**src/rtl/uart_cmd_responder.sv**
```systemverilog
// -----------------------------------------------------------------------------
// uart_cmd_responder
//
// Purpose:
//   Host-access bridge between a UART byte stream and an on-chip register bus.
//   Parses binary request frames from the RX byte strobe, performs one register
//   write or read, and returns ACK (0x06, plus read data) or NAK (0x15) through
//   the UART TX byte handshake.
//
//   Frames (address and data bytes MSB first):
//     write : 0x57, ADDR_WIDTH/8 address bytes, DATA_WIDTH/8 data bytes
//     read  : 0x52, ADDR_WIDTH/8 address bytes
//   Responses:
//     write ok : 0x06
//     read ok  : 0x06, DATA_WIDTH/8 data bytes
//     error    : 0x15 (unknown command, parity error, timeout)
//
// Ports:
//   clk, rst      system clock, synchronous active-high reset
//   rx_d/rx_dv    received byte and its 1-cycle strobe
//   rx_parity_ok  parity status of rx_d (tie 1 when no parity is used)
//   tx_d/tx_dv    byte to transmit and its 1-cycle strobe
//   tx_dr         transmitter ready
//   reg_addr      register address
//   reg_wdata     register write data
//   reg_we/re     1-cycle write / read strobes
//   reg_rdata     read data, qualified by reg_rvalid
//   busy          high whenever the responder is not idle
//
// Configuration:
//   UART_CMD_TIMEOUT_EN  when defined, a partial frame idle for TIMEOUT_CLKS
//                        cycles, or a read waiting TIMEOUT_CLKS cycles for
//                        reg_rvalid, is aborted with a NAK. When undefined
//                        there is no timeout logic and only rst recovers.
// -----------------------------------------------------------------------------
module uart_cmd_responder #(
    parameter int ADDR_WIDTH   = 8,
    parameter int DATA_WIDTH   = 16,
    parameter int TIMEOUT_CLKS = 1000000
) (
    input  logic                  clk,
    input  logic                  rst,
    input  logic [7:0]            rx_d,
    input  logic                  rx_dv,
    input  logic                  rx_parity_ok,
    output logic [7:0]            tx_d,
    output logic                  tx_dv,
    input  logic                  tx_dr,
    output logic [ADDR_WIDTH-1:0] reg_addr,
    output logic [DATA_WIDTH-1:0] reg_wdata,
    output logic                  reg_we,
    output logic                  reg_re,
    input  logic [DATA_WIDTH-1:0] reg_rdata,
    input  logic                  reg_rvalid,
    output logic                  busy
);

    localparam int ABYTES = ADDR_WIDTH / 8;
    localparam int DBYTES = DATA_WIDTH / 8;
    // Response buffer holds the status byte followed by the read data.
    localparam int BUF_W  = DATA_WIDTH + 8;

    localparam logic [7:0] CMD_WR   = 8'h57;
    localparam logic [7:0] CMD_RD   = 8'h52;
    localparam logic [7:0] ACK_BYTE = 8'h06;
    localparam logic [7:0] NAK_BYTE = 8'h15;

    typedef enum logic [2:0] {
        IDLE      = 3'd0,
        ADDR      = 3'd1,
        DATA      = 3'd2,
        WRITE     = 3'd3,
        READ_REQ  = 3'd4,
        READ_WAIT = 3'd5,
        RESP      = 3'd6,
        NAK       = 3'd7
    } state_t;

    state_t                state, nxt_state;
    logic                  is_write, nxt_is_write;
    logic [2:0]            byte_cnt, nxt_byte_cnt;
    logic [ADDR_WIDTH-1:0] addr_sh, nxt_addr_sh;
    logic [DATA_WIDTH-1:0] data_sh, nxt_data_sh;
    logic [BUF_W-1:0]      tx_buf, nxt_tx_buf;
    logic [2:0]            tx_left, nxt_tx_left;
    logic [ADDR_WIDTH-1:0] nxt_reg_addr;
    logic [DATA_WIDTH-1:0] nxt_reg_wdata;
    logic                  nxt_reg_we, nxt_reg_re;
    logic [7:0]            nxt_tx_d;
    logic                  nxt_tx_dv;
    logic                  nxt_busy;
    logic                  nak_req;
    logic                  tx_fire;
    logic [ADDR_WIDTH-1:0] addr_shifted;
    logic [DATA_WIDTH-1:0] data_shifted;

`ifdef UART_CMD_TIMEOUT_EN
    localparam int TMO_W = $clog2(TIMEOUT_CLKS + 1);

    logic [TMO_W-1:0] tmo_cnt;
    logic             tmo_run;
    logic             tmo_hit;

    // The timer only runs while waiting on the host or on the register bus.
    assign tmo_run = (state == ADDR) || (state == DATA) || (state == READ_WAIT);
    assign tmo_hit = (tmo_cnt == TMO_W'(TIMEOUT_CLKS - 1));

    // Inter-byte / read-wait timer, restarted by every received byte.
    always_ff @(posedge clk) begin
        if (rst) begin
            tmo_cnt <= '0;
        end else if (!tmo_run || rx_dv) begin
            tmo_cnt <= '0;
        end else if (!tmo_hit) begin
            tmo_cnt <= tmo_cnt + TMO_W'(1);
        end else begin
            tmo_cnt <= tmo_cnt;
        end
    end
`endif

    // A byte can only leave when the UART is ready and the previous cycle was
    // not itself a strobe (tx_dr is not trusted right after a pulse).
    assign tx_fire      = tx_dr && !tx_dv;
    assign addr_shifted = (addr_sh << 4'd8) | ADDR_WIDTH'(rx_d);
    assign data_shifted = (data_sh << 4'd8) | DATA_WIDTH'(rx_d);

    // Next-state and next-output logic for the frame parser and responder.
    always_comb begin
        nxt_state     = state;
        nxt_is_write  = is_write;
        nxt_byte_cnt  = byte_cnt;
        nxt_addr_sh   = addr_sh;
        nxt_data_sh   = data_sh;
        nxt_tx_buf    = tx_buf;
        nxt_tx_left   = tx_left;
        nxt_reg_addr  = reg_addr;
        nxt_reg_wdata = reg_wdata;
        nxt_reg_we    = 1'b0;
        nxt_reg_re    = 1'b0;
        nxt_tx_d      = tx_d;
        nxt_tx_dv     = 1'b0;
        nak_req       = 1'b0;

        case (state)
            IDLE: begin
                if (rx_dv) begin
                    if (!rx_parity_ok) begin
                        nak_req = 1'b1;
                    end else if (rx_d == CMD_WR) begin
                        nxt_state    = ADDR;
                        nxt_is_write = 1'b1;
                        nxt_byte_cnt = 3'd0;
                    end else if (rx_d == CMD_RD) begin
                        nxt_state    = ADDR;
                        nxt_is_write = 1'b0;
                        nxt_byte_cnt = 3'd0;
                    end else begin
                        nak_req = 1'b1;
                    end
                end else begin
                    nxt_state = IDLE;
                end
            end

            ADDR: begin
                if (rx_dv) begin
                    if (!rx_parity_ok) begin
                        nak_req = 1'b1;
                    end else if (byte_cnt == 3'(ABYTES - 1)) begin
                        // Only the complete address ever reaches reg_addr.
                        nxt_addr_sh  = addr_shifted;
                        nxt_reg_addr = addr_shifted;
                        nxt_byte_cnt = 3'd0;
                        if (is_write) begin
                            nxt_state = DATA;
                        end else begin
                            nxt_state  = READ_REQ;
                            nxt_reg_re = 1'b1;
                        end
                    end else begin
                        nxt_addr_sh  = addr_shifted;
                        nxt_byte_cnt = byte_cnt + 3'd1;
                    end
                end else begin
`ifdef UART_CMD_TIMEOUT_EN
                    if (tmo_hit) begin
                        nak_req = 1'b1;
                    end else begin
                        nak_req = 1'b0;
                    end
`endif
                end
            end

            DATA: begin
                if (rx_dv) begin
                    if (!rx_parity_ok) begin
                        nak_req = 1'b1;
                    end else if (byte_cnt == 3'(DBYTES - 1)) begin
                        nxt_data_sh   = data_shifted;
                        nxt_reg_wdata = data_shifted;
                        nxt_reg_we    = 1'b1;
                        nxt_byte_cnt  = 3'd0;
                        nxt_state     = WRITE;
                    end else begin
                        nxt_data_sh  = data_shifted;
                        nxt_byte_cnt = byte_cnt + 3'd1;
                    end
                end else begin
`ifdef UART_CMD_TIMEOUT_EN
                    if (tmo_hit) begin
                        nak_req = 1'b1;
                    end else begin
                        nak_req = 1'b0;
                    end
`endif
                end
            end

            WRITE: begin
                // reg_we is high during this state; queue the single ACK.
                nxt_state   = RESP;
                nxt_tx_buf  = {ACK_BYTE, {DATA_WIDTH{1'b0}}};
                nxt_tx_left = 3'd1;
            end

            READ_REQ: begin
                nxt_state = READ_WAIT;
            end

            READ_WAIT: begin
                if (reg_rvalid) begin
                    // Capture a private copy so reg_rdata may change afterwards.
                    nxt_state   = RESP;
                    nxt_tx_buf  = {ACK_BYTE, reg_rdata};
                    nxt_tx_left = 3'(DBYTES + 1);
                end else begin
`ifdef UART_CMD_TIMEOUT_EN
                    if (tmo_hit) begin
                        nak_req = 1'b1;
                    end else begin
                        nak_req = 1'b0;
                    end
`endif
                end
            end

            RESP, NAK: begin
                if (tx_fire) begin
                    nxt_tx_dv   = 1'b1;
                    nxt_tx_d    = tx_buf[BUF_W-1 -: 8];
                    nxt_tx_buf  = tx_buf << 4'd8;
                    nxt_tx_left = tx_left - 3'd1;
                    if (tx_left == 3'd1) begin
                        nxt_state = IDLE;
                    end else begin
                        nxt_state = state;
                    end
                end else begin
                    nxt_state = state;
                end
            end

            default: begin
                nxt_state = IDLE;
            end
        endcase

        // Any error discards the frame and sends exactly one NAK byte.
        if (nak_req) begin
            nxt_state    = NAK;
            nxt_tx_buf   = {NAK_BYTE, {DATA_WIDTH{1'b0}}};
            nxt_tx_left  = 3'd1;
            nxt_byte_cnt = 3'd0;
        end else begin
            nxt_tx_left = nxt_tx_left;
        end

        nxt_busy = (nxt_state != IDLE);
    end

    // State and registered outputs; reset abandons any frame or response.
    always_ff @(posedge clk) begin
        if (rst) begin
            state     <= IDLE;
            is_write  <= 1'b0;
            byte_cnt  <= 3'd0;
            addr_sh   <= '0;
            data_sh   <= '0;
            tx_buf    <= '0;
            tx_left   <= 3'd0;
            reg_addr  <= '0;
            reg_wdata <= '0;
            reg_we    <= 1'b0;
            reg_re    <= 1'b0;
            tx_d      <= 8'h00;
            tx_dv     <= 1'b0;
            busy      <= 1'b0;
        end else begin
            state     <= nxt_state;
            is_write  <= nxt_is_write;
            byte_cnt  <= nxt_byte_cnt;
            addr_sh   <= nxt_addr_sh;
            data_sh   <= nxt_data_sh;
            tx_buf    <= nxt_tx_buf;
            tx_left   <= nxt_tx_left;
            reg_addr  <= nxt_reg_addr;
            reg_wdata <= nxt_reg_wdata;
            reg_we    <= nxt_reg_we;
            reg_re    <= nxt_reg_re;
            tx_d      <= nxt_tx_d;
            tx_dv     <= nxt_tx_dv;
            busy      <= nxt_busy;
        end
    end

endmodule

```
**config.mk**
```make
export PLATFORM = asap7
export DESIGN_NAME = uart_cmd_responder
export DESIGN_NICKNAME = d
export VERILOG_FILES = /design/src/rtl/uart_cmd_responder.sv
export SDC_FILE = /design/constraint.sdc
export NUM_CORES = 1
export LEC_CHECK = 0
export BUFFER_PORTS_ARGS = -buffer_cell BUFx2_ASAP7_75t_R
export CAP_MARGIN = 20
export CORE_UTILIZATION = 44
export CORNER = BC
export CTS_CLUSTER_DIAMETER = 10
export DETAILED_ROUTE_END_ITERATION = 8
export GPL_TIMING_DRIVEN = 0
export PLACE_DENSITY = 0.76
export SLEW_MARGIN = 25
export SYNTH_ARGS = -nofsm -noshare
export SYNTH_HDL_FRONTEND = slang
export SYNTH_SLANG_ARGS = --single-unit
```
**constraint.sdc**
```tcl
# times in ps, capacitances in fF
create_clock -name clk -period 270 [get_ports clk]
set_input_delay 13.5 -clock clk [delete_from_list [all_inputs] [get_ports clk]]
set_output_delay 13.5 -clock clk [all_outputs]
set_load 2 [all_outputs]
```
==> impl_metrics.yaml, run 1 <==
power_and_ir_drop:
  switching_share_pct: 28.9
  power.switching_mw: 0.329
  p_leak_nw: 40.9
  sequentialPowerShare_pct: 45.6
  ir_drop_mv: 6.56
  power_density_nw_per_um2: 18400
  power_frac_comb_pct: 25.4
  p_int_mw: 0.809
  p_clk_share_pct: 29.0
sta:
  fin_crit_sh_pct: 81.0
  skew_ps: 3.61
  holdWs_ps: 1.80
  report.final.slew_viol_count: 0
  period_minus_slack_ps: 219
  setup_viol: 0
  maxSlewHeadroom_pct: 85.2
  finalHoldViolCount: 0
  rsz0062_at_grt: "false"
  worstMarginPinSlew_ps: 47.3
  max_freq_mhz: 4570
  tns_ps: 0
clocking:
  numCtsBuffers: 9
  clock_sinks: 78
  ctsHtreeMaxLevel: 3
  clkLatencyLatePin_ps: 48
  root_buffer: "BUFx4"
  path_clk_slew_ps: 19
  post_cts.repair.setup_buffers: 0
  cts_tree: "done"
  cts_buffer_depth: 2
logic_synthesis:
  syn_area_per_cell_um2: 0.130
  async_flop_share_pct: 0
  ys_warn_count: 1
  synth_nets: 426
  synthCells: 396
  synth-main-ff-cell: "DFFHQNx1"
  netlist-cell-type-count: 31
  synth_area_um2: 51.3
  synth_seq_area_share_pct: 44.3
  ys_ff_latch: 78
routing:
  drt_pass1_iterations: 4
  drcViolationCount: 0
  drtIter0Drc: 101
  drt_wl_total_um: 986
  vias: 3753
  viasPerCell: 6.52
  antenna_left: 0
  detail_route.wl_per_cell_um: 1.71
place:
  gp_congestion: 0.535
  dp_hpwl_um: 746
  numPortBuffers: 65
outcome:
  outcome: "finished clean"
setup_path:
  cp_slowest_cell: "DFFHQNx1"
  cp_max_fo: 10
  cp_cell_sequence: "BUFx3 -> INVx1 -> AND3x1 -> BUFx2 -> AO221x1 -> OA211x2"
  path_class: "flip-flop to flip-flop"
  r2r_cells: 6
  start_kind: "flip-flop"
  max_stage_delay_ps: 49
  crit_family: "buffers and inverters"
  crit_arrival_ps: 258
  required_ps: 309
  cp_num_buf_inv: 3
  cp-end-kind: "flip-flop"
  worst-path-stages: 6
floorplanning:
  die_w_um: 12.8
  rows: 39
  die_area_um2: 164
  start_util_pct: 45.3
  die_h_um: 12.8
  core-area_um2: 113
  ioPinCount: 66
hold_path:
  holdPathStages: 3
  min_path_type: "primary input to flip-flop"
global_routing:
  grt_pass1_vias: 3636
  overflow: 0
  grt_max_degree: 14
  grt.total_usage_pct: 7.61
  grt_pass1_wl_um: 1640
run:
  cap_viol_max_count: 0
cells_and_area:
  layout-drive-gt1-share_pct: 46.2
  layout_common_cells: "104 x BUFx2, 78 x DFFHQNx1, 72 x INVx1"
  layout.nets: 523
  mostFrequentLayoutCell: "BUFx2"
  areaGrowthSynthToFinish_pct: 20.6
  fillCellCount: 576
  diodes: 0
[registers in the layout (all words and copies together), names as in the netlist, 3 cells and up]
register	count
state	3
tx_d	8
tx_buf	24
data_sh	8
tx_left	3
byte_cnt	3
reg_wdata	16
reg_addr	8
[kinds of logic after synthesis]
family / after synthesis / share of synthesized area [%]
AND/OR/NAND/NOR: 108 / 19.2
AO/OA/AOI/OAI: 108 / 24.6
buffers and inverters: 99 / 11.0
flip-flops: 78 / 44.3
XOR/XNOR: 3 / 0.938
[layer usage]
| layer | track usage (%) | vias to the layer above | routed length [um] |
|---|---|---|---|
| M1 | - | 1541 | - |
| M2 | 17.4 | 1956 | 389 |
| M3 | 14.8 | 204 | 472 |
| M4 | 2.33 | 52 | 80 |
| M5 | 2.76 | 0 | 43 |
| M6 | 0 | 0 | 0 |
| M7 | 0 | - | 0 |
[power by group through the flow]
stage                     sequential (mW)  combinational [mW]  clock, mW
final                               0.519               0.289      0.329
after global routing                0.521               0.304      0.346
after CTS                           0.519               0.289      0.332
after detailed placement            0.536               0.282          0
after global placement              0.536               0.279          0
after floorplan                     0.533               0.236          0
[path summary, 6_finish.rpt]
check	start	to	slack (ps)
worst max-delay path	state[2]	tx_buf[15]	51
worst min-delay path	rx_d[5]	reg_wdata[5]	2
worst max register to register	state[2]	tx_buf[15]	51
worst min register to register	tx_buf[18]	tx_buf[18]	44
[repair_timing]
item | in CTS | in global routing
gates resized for setup | 0 | 0
hold buffers | 19 | 2
hold endpoints to repair | 36 | 2
[worst min-delay path, cell delays in order]
cell and delay (ps):
BUFx2 10, BUFx2 15, OA211x2 22
[cells in the mapped netlist, drive strengths merged (5+ instances only)]
cell    number  share of area (%)
DFFHQN      78                 44
INV         72                6.1
OA211       57                 13
NAND2       43                7.3
BUF         27                4.9
AND2        15                2.7
AND3        13                2.2
OA21        12                2.4
OR3         11                1.9
AO21        10                1.8
AO221        9                2.6
AO32         8                1.8
OR2          8                1.4
NOR2         7                1.3
AOI21        6                1.4
AND5         5                1.1
[layout make-up]
class | instances | area [um2] | share of cell area [%]
sequential | 78 | 22.7 | 36.8
multi-input combinational | 219 | 22.9 | 37.0
clock inverter | 3 | 0.277 | 0.448
tap | 78 | 2.27 | 3.68
clock buffer | 13 | 1.74 | 2.80
inverter | 72 | 3.15 | 5.09
timing repair buffer | 86 | 6.27 | 10.1
buffer | 27 | 2.51 | 4.05
[metrics by stage]
stage | std cells | instance area, um2 | setup slack, ps | total power, mW | utilization, %
6_report | 576 | 61.9 | 51.3 | 1.14 | 54.7
5_1_grt | 576 | 61.9 | 47.3 | 1.17 | 54.7
4_1_cts | 574 | 61.7 | 54.5 | 1.14 | 54.5
3_5_place_dp | 539 | 58.3 | 53.3 | 0.819 | 51.5
3_3_place_gp | 539 | 58.3 | 54.1 | 0.815 | 51.5
2_1_floorplan | 396 | 51.3 | 70.4 | 0.770 | -
Note: power is estimated with default switching activity, not from simulation.
==> run 2, diff against run 1 <==
clock period = 202 ps   (was 270 ps; I/O delays follow)
==> run 2 against run 1 <==
  * Non-clock buffer count grew 30
  * Worst setup slack lost 47 ps
  * Wire length grew 6.6%
  * Critical endpoint unchanged
  * Sequential cell count is the same
  * Utilization grew 2.2 points
  * Sequential share of layout area shrank 1.4 points
  * Clock power grew 34%
  * Largest cell class unchanged
==> impl_metrics.yaml, run 2 (synthesis gave the netlist of run 1 again) <==
outcome:
  outcome: "finished clean"
sta:
  report.final.slew_viol_count: 0
  maxSlewHeadroom_pct: 85.3
  period_minus_slack_ps: 198
  tns_ps: 0
  skew_ps: 3.53
  max_freq_mhz: 5050
  fin_crit_sh_pct: 98.0
  finalHoldViolCount: 0
  worstMarginPinSlew_ps: 46.9
  setup_viol: 0
  rsz0062_at_grt: "false"
  holdWs_ps: 3.62
cells_and_area:
  post-route-util_pct: 56.9
  layout-drive-gt1-share_pct: 49.8
  mostFrequentLayoutCell: "BUFx2"
  largest-register: "tx_buf"
  layout_common_cells: "126 x BUFx2, 77 x DFFHQNx1, 71 x INVx1"
  fillCellCount: 562
  largest_reg_flops: 24
  diodes: 0
  stdcell_area_um2: 64.4
  areaGrowthSynthToFinish_pct: 25.5
  reg_top3: "tx_buf (24), reg_wdata (16)"
  layout.nets: 553
place:
  gp_congestion: 0.535
  dp_hpwl_um: 746
  dpl_cell_area_um2: 58.3
  numPortBuffers: 65
clocking:
  numCtsBuffers: 9
  ctsHtreeMaxLevel: 3
  path_clk_slew_ps: 20
  cts_buffer_depth: 2
  clock_sinks: 78
  root_buffer: "BUFx4"
  clkLatencyLatePin_ps: 48
  cts_tree: "done"
routing:
  drtIter0Drc: 136
  detail_route.wl_per_cell_um: 1.73
  drt-m2-wl_um: 399
  vias: 3957
  drt_pass1_iterations: 4
  drt_wl_total_um: 1050
  m3_length_um: 514
  wl_m4_um: 90
  drcViolationCount: 0
  antenna_left: 0
  viasPerCell: 6.53
setup_path:
  cp_cell_sequence: "BUFx3 -> INVx1 -> AND3x2 -> BUFx2 -> AO221x1 -> OA211x2"
  cp_max_fo: 10
  max_stage_delay_ps: 47
  rr_startpoint: "state[0]"
  timing.rr.end: "tx_buf[15]"
  cp_num_buf_inv: 3
  worst-path-stages: 6
  required_ps: 241
  crit_arrival_ps: 237
  start_kind: "flip-flop"
  cp_slowest_cell: "DFFHQNx1"
  path_class: "flip-flop to flip-flop"
  r2r_setup_slack_ps: 4
  cp-end-kind: "flip-flop"
  crit_family: "buffers and inverters"
  r2r_cells: 6
floorplanning:
  ioPinCount: 66
  start_util_pct: 45.3
  die_w_um: 12.8
  die_area_um2: 164
  rows: 39
  core-area_um2: 113
  die_h_um: 12.8
power_and_ir_drop:
  ir_drop_mv: 8.85
  p_total_mw: 1.55
  power_density_nw_per_um2: 24100
  p_leak_nw: 43.0
run:
  cap_viol_max_count: 0
global_routing:
  grt.total_usage_pct: 8.05
  busiest_layer: "M2"
  grt_pass1_wl_um: 1730
  grtUsagem2_pct: 18.1
  use_m3_pct: 16.0
  overflow: 0
  grt_max_degree: 14
  grt_util_m4_pct: 2.28
  grt_pass1_vias: 3815
hold_path:
  holdPathEnd: "byte_cnt[0]"
  hp-start: "rx_dv"
  min_path_type: "primary input to flip-flop"
  holdPathStages: 3
[run 2: cell count changes in the layout (fill, tap and decap cells not counted), sizes merged]
cell | before | now
BUF | 126 | 156
[run 2: tightest hold or removal path, cell delays in order]
cell and delay (ps):
BUFx2 14, AND2x2 18, OA211x2 22
[run 2: worst max-delay path by stage]
stage | startpoint | end | slack [ps]
floorplan | state[2] | tx_buf[15] | 2
global placement | state[2] | tx_buf[15] | -14
detailed placement | state[2] | tx_buf[15] | -15
CTS | byte_cnt[1] | reg_addr[6] | 0.9
global route | state[0] | tx_buf[15] | 0.08
finish | state[0] | tx_buf[15] | 4
[run 2: area by class of cell]
cell class / instances / area [um2] / share of cell area [%]
multi-input combinational: 219 / 23.0 / 35.7
sequential: 78 / 22.8 / 35.3
timing repair buffer: 116 / 8.54 / 13.3
inverter: 72 / 3.16 / 4.91
buffer: 27 / 2.62 / 4.08
tap: 78 / 2.27 / 3.53
clock buffer: 13 / 1.74 / 2.69
clock inverter: 3 / 0.277 / 0.430
[run 2: metrics by stage]
stage | worst slack (ps) | std cells
after CTS | 0.870 | 601
after global placement | -13.9 | 539
after floorplan | 2.43 | 396
final | 3.96 | 606
after global routing | 0.0751 | 606
after detailed placement | -14.7 | 539
[run 2: layer usage]
| metal | up-vias | share of wire (%) |
|---|---|---|
| M7 | - | 0 |
| M6 | 0 | 0 |
| M5 | 0 | 4.4 |
| M4 | 48 | 8.6 |
| M3 | 222 | 49 |
| M2 | 2086 | 38 |
| M1 | 1601 | - |
[run 2: repair_timing]
| action | in CTS | in global routing |
|---|---|---|
| endpoints found under the hold margin | 45 | 1 |
| pin swaps | 0 | 2 |
| endpoints found under the setup margin | 25 | 22 |
| gates resized for setup | 3 | 6 |
| cloned | 0 | 1 |
| hold buffers | 43 | 1 |
| setup buffers | 3 | 3 |
[run 2: where the power goes]
group,internal (mW),switching [mW],leakage (nW)
Combinational,0.214,0.206,28.5
Clock,0.228,0.213,1.67
Sequential,0.662,0.0303,12.8
==> run 3, diff against run 2 <==
ABC_AREA = 1   (was not set)
==> run 3 against run 2 <==
  * Worst hold slack lost 0.78 ps
  * Die area up 7.9%
  * Clock skew decreased by 0.20 ps
  * Synthesized area up 9.4%
  * Global-route usage hardly changed
==> impl_metrics.yaml, run 3 <==
outcome:
  outcome: "finished clean"
cells_and_area:
  areaGrowthSynthToFinish_pct: 33.5
  layout_common_cells: "136 x BUFx2, 75 x DFFHQNx1, 65 x INVx1"
  diodes: 0
  largest_reg_flops: 24
  post-route-util_pct: 60.3
  layout.nets: 643
  layout-drive-gt1-share_pct: 47.7
  mostFrequentLayoutCell: "BUFx2"
  largest-register: "tx_buf"
  reg_top3: "tx_buf (24), reg_wdata (16)"
  stdcell_area_um2: 75.0
routing:
  drcViolationCount: 0
  drtIter0Drc: 82
  drt_pass1_iterations: 3
  vias: 4282
  antenna_left: 0
  drt_wl_total_um: 1140
  detail_route.wl_per_cell_um: 1.63
  viasPerCell: 6.12
logic_synthesis:
  synthCells: 433
  synth-main-ff-cell: "DFFHQNx1"
  synth_top_cell_by_area: "DFFHQNx1"
  synthTopCellsByCount: "78 x DFFHQNx1, 65 x INVx1, 49 x NAND2x1"
  synth_area_um2: 56.1
  yosysMostFrequentCell: "DFFHQNx1"
  netlist-cell-type-count: 29
  synth_seq_area_share_pct: 40.5
  synth_nets: 463
  syn_area_per_cell_um2: 0.130
  synthTopCellsByArea: "DFFHQNx1 41%, NAND2x1 7.6%, NOR2x1 6.4%, AOI21x1 5.4%, INVx1 5.1%"
  synth_top_area_share_pct: 40.5
  ys_ff_latch: 78
  async_flop_share_pct: 0
  ys_warn_count: 1
sta:
  maxSlewHeadroom_pct: 76.3
  worstMarginPinSlew_ps: 75.7
  period_minus_slack_ps: 197
  setup_viol: 0
  fin_crit_sh_pct: 97.8
  rsz0062_at_grt: "true"
  max_freq_mhz: 5060
  skew_ps: 3.33
  report.final.slew_viol_count: 0
  finalHoldViolCount: 0
global_routing:
  overflow: 0
  grt_pass1_wl_um: 1860
  grt_util_m4_pct: 2.93
  grt_max_degree: 16
  use_m3_pct: 16.0
  grt_pass1_vias: 4022
  busiest_layer: "M2"
  grt.total_usage_pct: 8.07
  grtUsagem2_pct: 17.8
clocking:
  root_buffer: "BUFx4"
  cts_buffer_depth: 2
  clock_sinks: 78
  ctsHtreeMaxLevel: 3
  path_clk_slew_ps: 21
  numCtsBuffers: 9
  clkLatencyLatePin_ps: 49
  cts_tree: "done"
setup_path:
  cp-end-kind: "flip-flop"
  start_kind: "flip-flop"
  path_class: "flip-flop to flip-flop"
  required_ps: 243
  cp_max_fo: 5
  crit_arrival_ps: 239
power_and_ir_drop:
  switching_share_pct: 30.9
  p_total_mw: 1.69
  power.switching_mw: 0.521
  sequentialPowerShare_pct: 38.8
  power_density_nw_per_um2: 22500
  p_clk_share_pct: 33.6
  ir_drop_mv: 13.5
  power_frac_comb_pct: 27.6
  p_leak_nw: 49.2
  p_int_mw: 1.17
floorplanning:
  die_w_um: 13.3
  rows: 41
  ioPinCount: 66
  die_area_um2: 177
  start_util_pct: 45.2
  die_h_um: 13.3
  core-area_um2: 124
place:
  dpl_cell_area_um2: 63.4
  numPortBuffers: 64
  gp_congestion: 0.537
  dp_hpwl_um: 777
hold_path:
  min_path_type: "primary input to flip-flop"
run:
  cap_viol_max_count: 0
-- run 3: cell types whose count changed after synthesis, sizes merged, moves of 12 or more --
| cell | before | now |
|---|---|---|
| OA211 | 57 | 22 |
| NAND2 | 43 | 59 |
| OA21 | 12 | 24 |
| AOI21 | 6 | 26 |
| NOR2 | 7 | 52 |
-- run 3: routing by layer --
metal | share of wire, % | wire [um]
M6 | 0 | 0
M3 | 49 | 563
M4 | 7.8 | 89
M5 | 3.5 | 40
M2 | 39 | 446
M7 | 0 | 0
-- run 3: area by class of cell --
cell class	instances	area, um2
flip-flops and latches	78	22.8
plain buffers	19	2.11
fillers	612	49.4
clock buffers	12	2.23
multi-input cells	264	28.5
clock inverters	4	0.656
well taps	82	2.39
inverters	73	3.35
repair buffers	168	12.9
-- run 3: path summary, 6_finish.rpt --
kind,start,end,slack (ps),depth (start not counted)
worst max register to register,state[2],tx_buf[5],5,9
worst min register to register,data_sh[1],data_sh[1],38,1
worst min-delay path,rx_d[3],reg_addr[3],3,4
worst max-delay path,state[2],tx_buf[5],5,9
-- run 3: worst max-delay path, stage by stage (launching register included) --
cell and delay [ps]:
DFFHQNx2 55, NAND2x2 20, BUFx3 17, INVx2 5
OAI21x1 13, INVx3 12, NAND2x2 15, NAND2x2 15
BUFx6f 24, NOR2x2 7
-- run 3: kinds of logic (layout without fill, tap and decap cells) --
| logic type | after synthesis | count (layout) | share of synthesized area, % |
|---|---|---|---|
| compound gates | 130 | 130 | 26.1 |
| xor+xnor | 3 | 3 | 0.857 |
| buf+inv | 92 | 276 | 9.35 |
| flops | 78 | 78 | 40.5 |
| simple gates | 130 | 131 | 23.2 |
-- run 3: repair_timing --
action	CTS	global route
gates resized for setup	7	7
hold buffers	65	0
setup buffers	15	21
cloned	2	2
pin swaps	7	14
setup endpoints to repair	48	50
endpoints found under the hold margin	54	0
-- run 3: metrics by stage --
| step | TNS (ps) | cells | hold slack, ps | worst slack, ps |
|---|---|---|---|---|
| global placement | -509 | 579 | 29.4 | -17.2 |
| finish | 0 | 700 | 2.83 | 4.54 |
| floorplan | -66.8 | 433 | 14.5 | -4.12 |
| detailed placement | -603 | 579 | 29.6 | -18.6 |
| global route | -29.5 | 700 | 0.00445 | -2.65 |
| CTS | -2.23 | 677 | 1.52 | -1.13 |
-- run 3: power by group through the flow --
stage | sequential, mW | combinational (mW) | clock (mW)
after floorplan | 0.679 | 0.297 | 0
after global placement | 0.682 | 0.348 | 0
after detailed placement | 0.682 | 0.351 | 0
after CTS | 0.654 | 0.422 | 0.570
after global routing | 0.657 | 0.487 | 0.589
final | 0.655 | 0.466 | 0.566
